`src/rtl/irq_pending_latch.sv`:
```
// Interrupt pending latch: captures request lines into a pending register,
// presents masked pending bits to a downstream priority encoder and runs a
// small IDLE/ASSERT/HOLDOFF handshake with ack, ack_err and timeout pulses.
// Optional build macro: IRQ_EDGE_DETECT_EN (rising-edge capture instead of
// level capture).
module irq_pending_latch #(
    parameter int unsigned TIMEOUT_CYCLES = 16
) (
    input  logic       clk,
    input  logic       rst,
    input  logic [6:0] irq_in,
    input  logic [6:0] mask,
    output logic [7:0] pend_out,
    output logic       irq_valid,
    input  logic       ack,
    input  logic [3:0] ack_code,
    output logic       ack_err,
    output logic       timeout
);

    localparam int unsigned NLINES = 7;
    localparam int unsigned CNT_W  = 8;
    localparam logic [CNT_W-1:0] CNT_LAST = CNT_W'(TIMEOUT_CYCLES - 1);

    typedef enum logic [1:0] {
        IDLE    = 2'd0,
        ASSERT  = 2'd1,
        HOLDOFF = 2'd2
    } state_t;

    state_t             state;
    state_t             state_next;
    logic [NLINES-1:0]  pending;
    logic [NLINES-1:0]  pending_next;
    logic [NLINES-1:0]  visible;
    logic [NLINES-1:0]  set_vec;
    logic [NLINES-1:0]  clr_vec;
    logic [CNT_W-1:0]   cnt;
    logic [CNT_W-1:0]   cnt_next;
    logic [7:0]         code_dec;
    logic               code_ok;
    logic               ack_ok;
    logic               ack_err_next;
    logic               timeout_next;

    // Encoder-facing view; bit 7 is outside the code space and always zero
    assign visible   = pending & mask;
    assign pend_out  = {1'b0, visible};
    assign irq_valid = (state == ASSERT);

    // Decode ack_code: code c selects line c-1, only codes 1..7 are meaningful
    assign code_dec = 8'(8'd1 << ack_code[2:0]);
    assign code_ok  = ~ack_code[3] & (|ack_code[2:0]);
    assign ack_ok   = ack && (state == ASSERT) && code_ok
                      && (|(code_dec[7:1] & visible));
    assign clr_vec  = ack_ok ? code_dec[7:1] : '0;

`ifdef IRQ_EDGE_DETECT_EN
    logic [NLINES-1:0] prev;

    // Previous sample of the request lines for rising-edge detection
    always_ff @(posedge clk or posedge rst) begin
        if (rst) begin
            prev <= '0;
        end else begin
            prev <= irq_in;
        end
    end

    assign set_vec = irq_in & ~prev;
`else
    assign set_vec = irq_in;
`endif

    // A set on the same cycle as a clear wins, so the line stays pending
    assign pending_next = (pending & ~clr_vec) | set_vec;

    // Next-state, counter and pulse decisions
    always_comb begin
        state_next   = state;
        cnt_next     = cnt;
        ack_err_next = ack && !ack_ok;
        timeout_next = 1'b0;
        case (state)
            IDLE: begin
                if (|visible) begin
                    state_next = ASSERT;
                    cnt_next   = '0;
                end
            end
            ASSERT: begin
                if (ack_ok) begin
                    state_next = HOLDOFF;
                    cnt_next   = '0;
                end else if (!(|visible)) begin
                    state_next = IDLE;
                    cnt_next   = '0;
                end else if (cnt == CNT_LAST) begin
                    timeout_next = 1'b1;
                    cnt_next     = '0;
                end else begin
                    cnt_next = cnt + CNT_W'(1);
                end
            end
            HOLDOFF: begin
                state_next = IDLE;
                cnt_next   = '0;
            end
            default: begin
                state_next = IDLE;
                cnt_next   = '0;
            end
        endcase
    end

    // State, pending, counter and pulse registers
    always_ff @(posedge clk or posedge rst) begin
        if (rst) begin
            state   <= IDLE;
            pending <= '0;
            cnt     <= '0;
            ack_err <= 1'b0;
            timeout <= 1'b0;
        end else begin
            state   <= state_next;
            pending <= pending_next;
            cnt     <= cnt_next;
            ack_err <= ack_err_next;
            timeout <= timeout_next;
        end
    end

endmodule

```
`config.mk`:
```
export PLATFORM = ihp-sg13g2
export DESIGN_NAME = irq_pending_latch
export DESIGN_NICKNAME = d
export VERILOG_FILES = /design/src/rtl/irq_pending_latch.sv
export SDC_FILE = /design/constraint.sdc
export NUM_CORES = 1
export LEC_CHECK = 0
export BUFFER_PORTS_ARGS = -buffer_cell sg13g2_buf_1
export CORE_MARGIN = 22
export CORE_UTILIZATION = 48
export CTS_CLUSTER_SIZE = 6
export DETAILED_ROUTE_END_ITERATION = 8
export MAX_ROUTING_LAYER = Metal4
export PLACE_DENSITY = 0.77
export SYNTH_ARGS = -nofsm -noshare
export SYNTH_HDL_FRONTEND = slang
export SYNTH_SLANG_ARGS = --single-unit
```
`constraint.sdc`:
```
create_clock -name clk -period 1.1 [get_ports clk]
set_input_delay 0.11 -clock clk [delete_from_list [all_inputs] [get_ports clk]]
set_output_delay 0.11 -clock clk [all_outputs]
set_load 0.01 [all_outputs]
```
=== Word level (Yosys, flattened, before mapping) ===
Index checks and enable logic that the tools add are counted.

* Bits in latches: 0
* Memories kept: 0
* Word-level logic and storage cells: 42
* Bits in writable memories: 0
* Input port bits: 21
* ROM bits: 0
* Register bits: 19
* Output and inout bits: 11

* Add/sub/neg operators: 1
* Shift operators: 1
* Order comparisons: 0
* Reduce and logical (&&, ||, !) cells: 10
* Bitwise operators: 7
* Mux-type cells: 14
* Divide/modulo/power cells: 0
* Equality and inequality tests: 4
* $mul: 0

{| class="wikitable"
|+ Operators by type and width
! cell !! number
|-
| $mux W8 || 4
|-
| $and A7 B7 Y7 || 3
|-
| $pmux W8 S2 || 1
|-
| $reduce_or A7 Y1 || 2
|-
| $add A8 B1 Y8 const B || 1
|-
| $eq A8 B4 Y1 const B || 1
|-
| $shl A1 B3 Y8 const A || 1
|-
| $mux W7 || 1
|-
| $not A7 Y7 || 1
|-
| $or A7 B7 Y7 || 1
|-
| $mux W2 || 3
|-
| $logic_and A1 B1 Y1 || 4
|-
| $mux W1 || 4
|-
| $pmux W2 S2 || 1
|-
| $ne A3 B3 Y1 const B || 1
|-
| $reduce_or A3 Y1 || 1
|-
| $eq A2 B1 Y1 const B || 1
|-
| $logic_not A2 Y1 || 1
|-
| $ne A2 B2 Y1 const B || 1
|-
| $reduce_and A2 Y1 || 1
|-
| $and A1 B1 Y1 || 1
|-
| $logic_not A1 Y1 || 1
|-
| $not A1 Y1 || 1
|}

=== Depth between registers and ports, before layout ===
Gate-level depths: netlist (run 1).

* Depth in word-level cells: 8
* Gate-level depth with buffers: 8
* Gate-level depth less buffers: 6

=== Worst setup path before layout (run 1) ===
OpenSTA, ideal clock, no wires.

* Path type: flip-flop to flip-flop
* Start point: register pending[5]
* End point: register pending[5]
* Setup time: 119 ps
* Buffers on the path: 2
* Required time: 981 ps
* Cell stages (with the launch flop): 9
* Data arrival time: 931 ps
* Setup slack: 50 ps
* Period minus slack after synthesis: 1050 ps
* Path through: dfrbpq_1 > nand2_1 > inv_1 > a21oi_1 > a221oi_1 > buf_4 > buf_8 > nand3_1 > a21o_1

* Cells in the longest elaborated chain, start to end: 8

{| class="wikitable"
|+ RTL lines
! element !! line !! RTL
|-
| start: declaration || 33 || <nowiki>logic [NLINES-1:0] pending;</nowiki>
|-
| start signal: assignment || 126 || <nowiki>pending <= pending_next;</nowiki>
|-
| $and A7 B7 Y7 || 47 || <nowiki>assign visible = pending & mask;</nowiki>
|-
| via pend_out[5] || 13 || <nowiki>output logic [7:0] pend_out,</nowiki>
|-
| $and A7 B7 Y7 || 55 || <nowiki>&& (|(code_dec[7:1] & visible));</nowiki>
|-
| $reduce_or A7 Y1 || 55 ||
|-
| $logic_and A1 B1 Y1 || 55 ||
|-
| $mux W7 || 56 || <nowiki>assign clr_vec = ack_ok ? code_dec[7:1] : '0;</nowiki>
|-
| $not A7 Y7 || 76 || <nowiki>assign pending_next = (pending & ~clr_vec) | set_vec;</nowiki>
|-
| $and A7 B7 Y7 || 76 ||
|-
| $or A7 B7 Y7 || 76 ||
|-
| via pending_next[5] || 34 || <nowiki>logic [NLINES-1:0] pending_next;</nowiki>
|}

The timed path passes the listed nets, and every way through them passes these cells.
A chain may end at the register's enable or synchronous reset.

=== Worst setup path after layout (run 1) ===
* Start point: register pending[4]
* End point: register cnt[2]

* Cells in the longest elaborated chain, start to end: 6
* Elaborated cells on any way between the ends: 9
* Classes of those cells: eq/ne: 1; mux: 3; bitwise: 2; reduce/logical: 3

{| class="wikitable"
|+ RTL lines
! element !! line !! RTL
|-
| $and A7 B7 Y7 (*) || 47 ||
|-
| $and A7 B7 Y7 || 55 ||
|-
| $reduce_or A7 Y1 || 55 ||
|-
| $logic_and A1 B1 Y1 || 55 ||
|-
| $mux W8 || 92 || <nowiki>if (ack_ok) begin</nowiki>
|-
| $pmux W8 S2 || 84 || <nowiki>case (state)</nowiki>
|-
| end signal: assignment || 127 || <nowiki>cnt <= cnt_next;</nowiki>
|-
| end: declaration || 38 || <nowiki>logic [CNT_W-1:0] cnt;</nowiki>
|}

Mark *: on every way between the ends. The rest lies on a longest branch, timed or not.

==> impl_metrics.py, run 1 <==
metrics = {
    "status": {
        "status": "complete, but fails checks",
        "violations": "negative setup slack",
    },
    "logic_synthesis": {
        "ys_seq_area_share_pct": 46.68,
        "syn_inst": 122,
        "ys_ff_latch": 19,
        "synth_nets": 143,
        "ys_warn_count": 1,
        "synth_cell_types": 28,
        "netlist_area_mm2": 0.001994,
        "avgSynthCellArea_um2": 16.34,
    },
    "clock_network": {
        "cts_sinks": 19,
        "clk_pin_slew_ns": 0.05,
        "cts-root-buf": "buf_2",
        "cts_tree": "built",
        "cts_buffer_depth": 2,
        "clkLatencyLatePin_ns": 0.19,
        "htreeDepth": 2,
        "numCtsBuffers": 5,
    },
    "cells_and_area": {
        "syn2layout_area_growth_pct": 22.47,
        "final_common_cell": "buf_1",
        "nets": 199,
        "final_cell_mix": "50 x buf_1, 14 x a21o_1, 14 x dfrbpq_1",
        "drive_gt1_share_pct": 12.99,
        "antenna_cells": 0,
        "stdcell_area_mm2": 0.002442,
        "num-fill-cells": 208,
        "final_core_util_pct": 62.78,
    },
    "timing": {
        "rsz0062_at_grt": "yes",
        "fin_ws_ns": -0.02868,
        "setup-violations-final": 4,
        "fmax_mhz": 886.0,
        "fin_setup_tns_ns": -0.06695,
        "min_period_ns": 1.129,
        "final.period_utilization_pct": 102.6,
        "maxSlewViolCount": 0,
        "drv_fanout": 0,
        "finClkSkew_ns": 0.001659,
        "hold_viol": 0,
        "hold_ws_ns": 0.07142,
        "tightest_slew_ns": 0.2297,
        "relSlewSlack_pct": 90.84,
    },
    "critical_path": {
        "worstSetupStartpointType": "flop",
        "end_kind": "flop",
        "rrSetupSlack_ns": -0.03,
        "worst_ep_required_time_ns": 1.16,
        "worstPathArrival_ns": 1.19,
        "crit_path_max_fanout": 7,
        "crit_type": "flop to flop",
    },
    "route": {
        "viasPerCell": 6.379,
        "dr.pass1.iters": 4,
        "drc_errors": 0,
        "wl_um": 4390,
        "vias": 1129,
        "drtIter0Drc": 65,
        "avgRoutedWirePerCell_um": 24.80,
        "ant_nets": 0,
    },
    "run": {
        "max_cap_violations": 0,
    },
    "global_routing": {
        "antenna_found_initial": 0,
        "grt_pass1_vias": 1078,
        "grt_first_pass_wirelength_um": 6969,
        "grt.total_usage_pct": 7.372,
        "grt_max_degree": 9,
        "overflow": 0,
    },
    "placement": {
        "io_buffers": 30,
        "placed_area_mm2": 0.002333,
        "gp_congestion": 0.7103,
        "hpwl_um": 3471,
    },
    "floorplanning": {
        "start_util_pct": 51.26,
        "pin_count": 32,
        "tap_cells": 0,
        "die_w_um": 108.5,
        "die_area_mm2": 0.01176,
        "num_rows": 16,
        "die_y_um": 108.5,
        "core_mm2": 0.003890,
    },
    "power_and_ir_drop": {
        "powerDensity_mw_per_mm2": 605.6,
        "p_switching_w": 0.0003030,
        "p_leak_nw": 101.3,
        "pwr-share-comb_pct": 17.5,
        "internal_power_w": 0.001176,
        "clkPwrFrac_pct": 15.9,
        "switching_share_pct": 20.49,
        "seq_power_share_pct": 66.7,
        "vdd.ir_drop.worst_mv": 3.450,
    },
    "worst_hold_path": {
        "worstHoldPathType": "input pin to flop",
    },
}
## cell type report
class	count	area, µm²	share of cell area, %
flip-flops and latches	19	939.9	38.48
inverters	6	32.66	1.337
repair buffers	56	446.3	18.28
tie cells	1	7.258	0.2972
clock buffers	5	45.36	1.857
clock inverters	1	5.443	0.2229
multi-input cells	89	965.3	39.52
## through the flow
stage          cells  setup slack (ns)  total power [W]
2_1_floorplan    122           0.04960         0.001140
3_3_place_gp     167          -0.03246         0.001238
3_5_place_dp     167          -0.09134         0.001247
4_1_cts          177          -0.01727         0.001486
5_1_grt          177          -0.09046         0.001544
6_report         177          -0.02868         0.001479
## flip-flops by register name (all words and copies together), names as in the netlist
register  count
timeout       1
state         2
ack_err       1
cnt           8
pending       7
## Yosys cell counts
cell / n / area [µm²]
buf_2: 1 / 9.072
a22oi_1: 4 / 43.39
tielo: 1 / 7.258
nor2b_2: 2 / 25.40
a21o_1: 14 / 177.8
and4_1: 3 / 43.55
buf_8: 1 / 23.59
nor2b_1: 1 / 9.072
a221oi_1: 2 / 29.03
nand3_1: 7 / 63.50
o21ai_1: 3 / 27.22
or2_2: 1 / 10.89
nand2_1: 6 / 43.55
buf_1: 4 / 29.03
xor2_1: 1 / 14.52
dfrbpq_1: 19 / 930.8
a21oi_1: 7 / 63.50
buf_4: 1 / 14.52
nor4_1: 1 / 10.89
nand3b_1: 1 / 12.70
nand2b_1: 3 / 27.22
and2_1: 9 / 81.65
or3_1: 1 / 12.70
inv_1: 6 / 32.66
or4_1: 5 / 72.58
nand4_1: 12 / 130.6
nor2_1: 5 / 36.29
and2_2: 1 / 10.89
## cells by family (layout without fill, tap and decap cells)
family / Yosys count / after routing / share of synthesized area (%)
compound gates: 30 / 30 / 17.10
other cells: 1 / 1 / 0.3640
buf+inv: 13 / 68 / 5.460
simple gates: 58 / 58 / 29.67
flops: 19 / 19 / 46.68
xor+xnor: 1 / 1 / 0.7280
## worst max-delay path, cell delays in order, from the launching register on
cell	delay (ns)
dfrbpq_2	0.20
and2_1	0.08
a221oi_1	0.16
a221oi_1	0.12
buf_2	0.14
or2_2	0.16
buf_2	0.08
o21ai_1	0.07
## power by group through the flow
| stage | logic [W] | clock network [W] | registers, W |
|---|---|---|---|
| floorplan | 0.000129 | 0 | 0.00101 |
| global placement | 0.000244 | 0 | 0.000994 |
| detailed placement | 0.000250 | 0 | 0.000997 |
| CTS | 0.000256 | 0.000247 | 0.000982 |
| global route | 0.000282 | 0.000275 | 0.000987 |
| finish | 0.000258 | 0.000235 | 0.000986 |
## worst paths after layout
kind	start	end	cells past startpoint
setup / recovery	pending[4]	cnt[2]	7
hold / removal	irq_in[1]	pending[1]	2
setup reg to reg	pending[4]	cnt[2]	7
hold reg to reg	state[0]	state[0]	1
max in group asynchronous	rst	cnt[4]	3
min in group asynchronous	rst	pending[3]	2
## routing by layer
metal	GRT usage, %	vias up	wire length [µm]
Metal5	-	-	0
Metal4	0.2812	0	182
Metal3	8.091	36	1924
Metal2	13.50	522	2283
Metal1	-	571	-
## timing repair
action / in CTS / in global routing
setup buffers: 4 / 0
hold buffers: 0 / 0
gates cloned: 0 / 0
setup endpoints to repair: 13 / 17
pin swaps: 5 / 12
gates resized for setup: 3 / 6
(Power assumes the default switching activity.)
==> run 2, diff against run 1 <==
Settings changed: REMOVE_ABC_BUFFERS from default to 1.
==> run 2 against run 1 <==
  * The run still ends with negative setup slack unresolved
  * Die area unchanged
  * Design area down 1.9%
  * Critical path depth unchanged
  * Via count shrank 2.8%
  * Combinational power down 7%
  * Sequential power rose by 0.4%
  * Clock power is 2% higher
  * Non-clock buffer count decreased by 3
==> impl_metrics.py, run 2 (synthesis gave the netlist of run 1 again) <==
metrics = {
    "timing": {
        "fin_setup_tns_ns": -0.03370,
        "drv_fanout": 0,
        "tightest_slew_ns": 0.2253,
        "fmax_mhz": 894.4,
        "finClkSkew_ns": 0.007015,
        "fin_ws_ns": -0.01802,
        "relSlewSlack_pct": 91.01,
        "setup-violations-final": 5,
        "final.period_utilization_pct": 101.6,
        "min_period_ns": 1.118,
        "maxSlewViolCount": 0,
        "rsz0062_at_grt": "yes",
        "hold_viol": 0,
    },
    "route": {
        "drc_errors": 0,
        "wl_metal3_um": 1948,
        "metal4_length_um": 124,
        "vias": 1097,
        "wl_um": 4319,
        "dr.pass1.iters": 4,
        "avgRoutedWirePerCell_um": 24.82,
        "ant_nets": 0,
        "viasPerCell": 6.305,
        "wl_metal2_um": 2246,
        "drtIter0Drc": 47,
    },
    "global_routing": {
        "grt_max_degree": 9,
        "antenna_found_initial": 0,
        "grt_pass1_vias": 1142,
        "overflow": 0,
        "grt_first_pass_wirelength_um": 6940,
        "grt.total_usage_pct": 7.372,
    },
    "power_and_ir_drop": {
        "vdd.ir_drop.worst_mv": 2.366,
        "p_leak_nw": 103.4,
        "powerDensity_mw_per_mm2": 613.5,
        "fin_total_pwr_w": 0.001470,
    },
    "floorplanning": {
        "pin_count": 32,
        "num_rows": 16,
        "die_area_mm2": 0.01176,
        "die_w_um": 108.5,
        "start_util_pct": 51.26,
        "die_y_um": 108.5,
        "core_mm2": 0.003890,
        "tap_cells": 0,
    },
    "placement": {
        "gp_congestion": 0.6792,
        "placed_area_mm2": 0.002288,
        "dp.cells": 163,
        "hpwl_um": 3533,
        "io_buffers": 30,
    },
    "cells_and_area": {
        "instances_no_fill": 174,
        "syn2layout_area_growth_pct": 20.20,
        "final_common_cell": "buf_1",
        "final_cell_mix": "48 x buf_1, 15 x dfrbpq_1, 14 x a21o_1",
        "drive_gt1_share_pct": 11.49,
        "top_regs": "cnt (8), pending (7), state (2)",
        "stdcell_area_mm2": 0.002397,
        "top_register": "cnt",
        "nets": 196,
        "largest_reg_flops": 8,
        "num-fill-cells": 215,
        "antenna_cells": 0,
    },
    "status": {
        "status": "complete, but fails checks",
        "violations": "negative setup slack",
    },
    "critical_path": {
        "worstSetupStartpointType": "flop",
        "end_kind": "flop",
        "worst_ep_required_time_ns": 1.18,
        "worstPathArrival_ns": 1.20,
        "crit_path_max_fanout": 7,
        "crit_type": "flop to flop",
    },
    "clock_network": {
        "cts-root-buf": "buf_2",
        "clkLatencyLatePin_ns": 0.19,
        "clk_pin_slew_ns": 0.06,
        "htreeDepth": 2,
        "cts_tree": "built",
        "cts_sinks": 19,
        "postCtsHoldBufs": 0,
        "numCtsBuffers": 5,
        "cts_buffer_depth": 2,
    },
    "run": {
        "max_cap_violations": 0,
    },
    "worst_hold_path": {
        "worstHoldPathType": "input pin to flop",
    },
}
-- run 2: cell count changes in the layout (fill, tap and decap cells not counted) --
cell      change
a21oi_2       -1
buf_1         -2
dfrbpq_1      +1
a21oi_1       +1
dfrbpq_2      -1
buf_8         -1
-- run 2: per-stage QoR --
step / hold slack [ns] / setup slack (ns) / utilization (%)
6_report: 0.06914 / -0.01802 / 61.61
3_5_place_dp: 0.2681 / -0.1010 / 58.82
3_3_place_gp: 0.2675 / -0.01919 / 58.82
2_1_floorplan: 0.1993 / -0.3146 / -
5_1_grt: 0.04759 / -0.09331 / 61.61
4_1_cts: 0.06018 / -0.01098 / 61.19
-- run 2: worst max-delay path: stages (launching register included) --
cell      delay [ns]
dfrbpq_2        0.21
nand3b_1        0.10
a21o_1          0.13
a221oi_1        0.17
buf_2           0.15
buf_8           0.09
o21ai_1         0.05
a21o_1          0.10
-- run 2: cell type report --
class	instances	area, µm²	share of cell area (%)
Clock inverter	1	5.443	0.2271
Tie cell	1	7.258	0.3028
Multi-Input combinational cell	89	959.8	40.05
Clock buffer	5	45.36	1.893
Sequential cell	19	938.0	39.14
Timing Repair Buffer	53	408.2	17.03
Inverter	6	32.66	1.363
-- run 2: final timing paths --
| path | endpoint | start | cells past startpoint | slack, ns |
|---|---|---|---|---|
| setup / recovery | cnt[4] | pending[0] | 7 | -0.02 |
| hold / removal | pending[2] | irq_in[2] | 2 | 0.07 |
| setup reg to reg | cnt[4] | pending[0] | 7 | -0.02 |
| hold reg to reg | state[0] | state[0] | 1 | 0.30 |
| max in group asynchronous | cnt[1] | rst | 3 | 0.59 |
| min in group asynchronous | state[1] | rst | 2 | 0.20 |
-- run 2: metal layers --
layer / GRT usage [%] / share of wire (%) / up-vias
Metal4: 0 / 2.9 / 0
Metal1: - / - / 564
Metal5: - / 0 / -
Metal2: 13.30 / 52 / 505
Metal3: 8.451 / 45 / 28
-- run 2: power breakdown --
group / internal (W) / switching (W)
logic: 0.000104 / 0.000137
clock network: 0.0000931 / 0.000147
registers: 0.000965 / 0.0000245
-- run 2: what timing repair did --
item,in CTS,in global routing
pin swaps,11,12
hold endpoints to repair,0,0
setup endpoints to repair,18,19
gates resized for setup,6,1
setup buffers,3,2
==> run 3, diff against run 2 <==
Settings changed: ABC_AREA from default to 1, CORE_UTILIZATION 48 to 25, HOLD_SLACK_MARGIN from default to 0.1, PLACE_DENSITY 0.77 to 0.45.
==> run 3 against run 2 <==
  * Register-to-register slack better by 0.14 ns
  * The flow now finishes without violations
  * Largest cell class unchanged
  * Synthesized area is 3.7% higher
  * Highest routed layer unchanged
  * Non-clock buffer count is 1 higher
  * Core utilization is 28 points lower
==> impl_metrics.py, run 3 <==
metrics = {
    "critical_path": {
        "crit_type": "flop to flop",
        "crit-reg2reg-launch": "pending[3]",
        "worst_ep_required_time_ns": 1.17,
        "crit_path_max_fanout": 8,
        "worstPathArrival_ns": 1.05,
        "end_kind": "flop",
        "rr_worst_depth": 8,
        "worstSetupStartpointType": "flop",
        "rrSetupSlack_ns": 0.12,
        "r2r-end": "cnt[0]",
    },
    "floorplanning": {
        "num_rows": 23,
        "start_util_pct": 26.22,
        "die_area_mm2": 0.01821,
        "die_w_um": 135.0,
        "tap_cells": 0,
        "pin_count": 32,
        "die_y_um": 135.0,
        "core_mm2": 0.007887,
    },
    "global_routing": {
        "overflow": 0,
        "grt.total_usage_pct": 4.565,
        "grt_max_degree": 9,
        "antenna_found_initial": 0,
        "grt_first_pass_wirelength_um": 6501,
        "grt_pass1_vias": 1118,
    },
    "cells_and_area": {
        "largest_reg_flops": 8,
        "nets": 237,
        "top_regs": "cnt (8), pending (7), state (2)",
        "final_cell_mix": "56 x nand2_1, 42 x buf_1, 21 x inv_1",
        "drive_gt1_share_pct": 14.88,
        "stdcell_area_mm2": 0.002629,
        "syn2layout_area_growth_pct": 27.11,
        "antenna_cells": 0,
        "top_register": "cnt",
        "final_common_cell": "nand2_1",
        "num-fill-cells": 556,
        "instances_no_fill": 215,
    },
    "route": {
        "vias": 1038,
        "drc_errors": 0,
        "wl_um": 4179,
        "drtIter0Drc": 21,
        "dr.pass1.iters": 3,
        "viasPerCell": 4.828,
        "avgRoutedWirePerCell_um": 19.44,
        "ant_nets": 0,
    },
    "timing": {
        "rsz0062_at_grt": "no",
        "fin_setup_tns_ns": 0,
        "min_period_ns": 0.9804,
        "final.period_utilization_pct": 89.13,
        "finClkSkew_ns": 0.005940,
        "fmax_mhz": 1020,
        "tightest_slew_ns": 0.2110,
        "setup-violations-final": 0,
        "hold_viol": 0,
        "relSlewSlack_pct": 91.58,
        "maxSlewViolCount": 0,
        "fin_ws_ns": 0.1196,
        "drv_fanout": 0,
    },
    "clock_network": {
        "clkLatencyLatePin_ns": 0.19,
        "clk_pin_slew_ns": 0.04,
        "cts-root-buf": "buf_4",
        "cts_tree": "built",
        "htreeDepth": 2,
        "numCtsBuffers": 5,
        "cts_buffer_depth": 2,
        "cts_sinks": 19,
    },
    "worst_hold_path": {
        "hold_start": "ack_code[3]",
        "min_delay_worst_endpoint": "pending[3]",
        "holdPathStages": 5,
        "worstHoldPathType": "input pin to flop",
    },
    "placement": {
        "gp_congestion": 0.5923,
        "placed_area_mm2": 0.002395,
        "io_buffers": 30,
        "dp.cells": 198,
        "hpwl_um": 3430,
        "dpl_worst_slack_ns": 0.04366,
    },
    "logic_synthesis": {
        "synth_most_common_cell": "nand2_1",
        "synth.top_cell.area_share_pct": 45.00,
        "synthFlopType": "dfrbpq_1",
        "ys_warn_count": 1,
        "synth_top_cell_by_area": "dfrbpq_1",
        "netlist_area_mm2": 0.002068,
        "ys_seq_area_share_pct": 45.00,
        "synthTopCellsByArea": "dfrbpq_1 45%, nand2_1 20%, nand3_1 8.3%",
        "avgSynthCellArea_um2": 13.26,
        "synth_common_cells": "56 x nand2_1, 20 x inv_1, 19 x dfrbpq_1, 19 x nand3_1",
        "syn_inst": 156,
        "ys_ff_latch": 19,
        "synth_cell_types": 21,
    },
    "run": {
        "max_cap_violations": 0,
    },
    "power_and_ir_drop": {
        "powerDensity_mw_per_mm2": 665.7,
        "p_leak_nw": 333.9,
        "vdd.ir_drop.worst_mv": 2.975,
    },
    "status": {
        "status": "finished clean",
    },
}
[run 3: cell count changes after synthesis, moves of 6 or more]
cell,before,now
inv_1,6,20
and2_1,9,0
nand2_1,6,56
nand4_1,12,0
nand3_1,7,19
a21oi_1,7,1
a21o_1,14,0
[run 3: worst max-delay path by stage]
stage | startpoint | to | slack, ns | cells after the start
2_1_floorplan | state[0] | cnt[0] | 0.20 | 7
3_3_place_gp | ack_code[0] | pending[4] | 0.02 | 11
3_5_place_dp | ack_code[1] | cnt[1] | 0.04 | 12
4_1_cts | ack | pending[0] | 0.03 | 8
5_1_grt | cnt[2] | cnt[7] | 0.006 | 8
6_report | pending[3] | cnt[0] | 0.12 | 8
[run 3: logic make-up (layout without fill, tap and decap cells)]
| kind of cell | after synthesis | after routing | synth area share (%) |
|---|---|---|---|
| compound gates | 3 | 3 | 1.579 |
| simple gates | 102 | 102 | 42.02 |
| other cells | 1 | 1 | 0.3509 |
| xor+xnor | 5 | 5 | 3.509 |
| flops | 19 | 19 | 45.00 |
| buf+inv | 26 | 85 | 7.544 |
[run 3: critical path, stage by stage, from the launching register on]
cell	delay, ns
dfrbpq_1	0.18
nand2_1	0.04
inv_1	0.06
nor3_1	0.21
nand2_1	0.11
nor2_2	0.09
buf_8	0.10
nand2_1	0.05
nand2_1	0.04
[run 3: timing repair]
item                       in CTS  in global routing
setup buffers                   0                  3
hold endpoints to repair        8                  0
setup endpoints to repair       0                  6
gates resized for setup         0                  1
hold buffers                    8                  0
[run 3: final cells by class]
class	count	area (µm²)	area share (%)
Inverter	25	148.8	5.659
Multi-Input combinational cell	110	978.0	37.20
Clock buffer	5	72.58	2.761
Sequential cell	19	930.8	35.40
Tie cell	1	7.258	0.2761
Clock inverter	1	5.443	0.2070
Timing Repair Buffer	54	486.3	18.50
[run 3: layer usage]
layer / part of all wire, % / vias to the layer above / GRT usage, % / wire [µm]
Metal3: 46 / 2 / 5.512 / 1909
Metal2: 54 / 428 / 7.865 / 2259
Metal5: 0 / - / - / 0
Metal1: - / 608 / - / -
Metal4: 0.24 / 0 / 0 / 10
[run 3: metrics by stage]
step                util (%)  power (W)  hold WS [ns]
floorplan                  -   0.001273        0.2065
global placement       30.37   0.001422        0.2701
detailed placement     30.37   0.001412        0.2683
CTS                    33.01   0.001758        0.2491
global route           33.33   0.001839        0.2654
finish                 33.33   0.001750        0.2449
[run 3: power breakdown]
part	switching, W	total (W)	internal [W]
sequential	0.0000302	0.00103	0.00100
combinational	0.000220	0.000383	0.000163
clock	0.000163	0.000333	0.000170
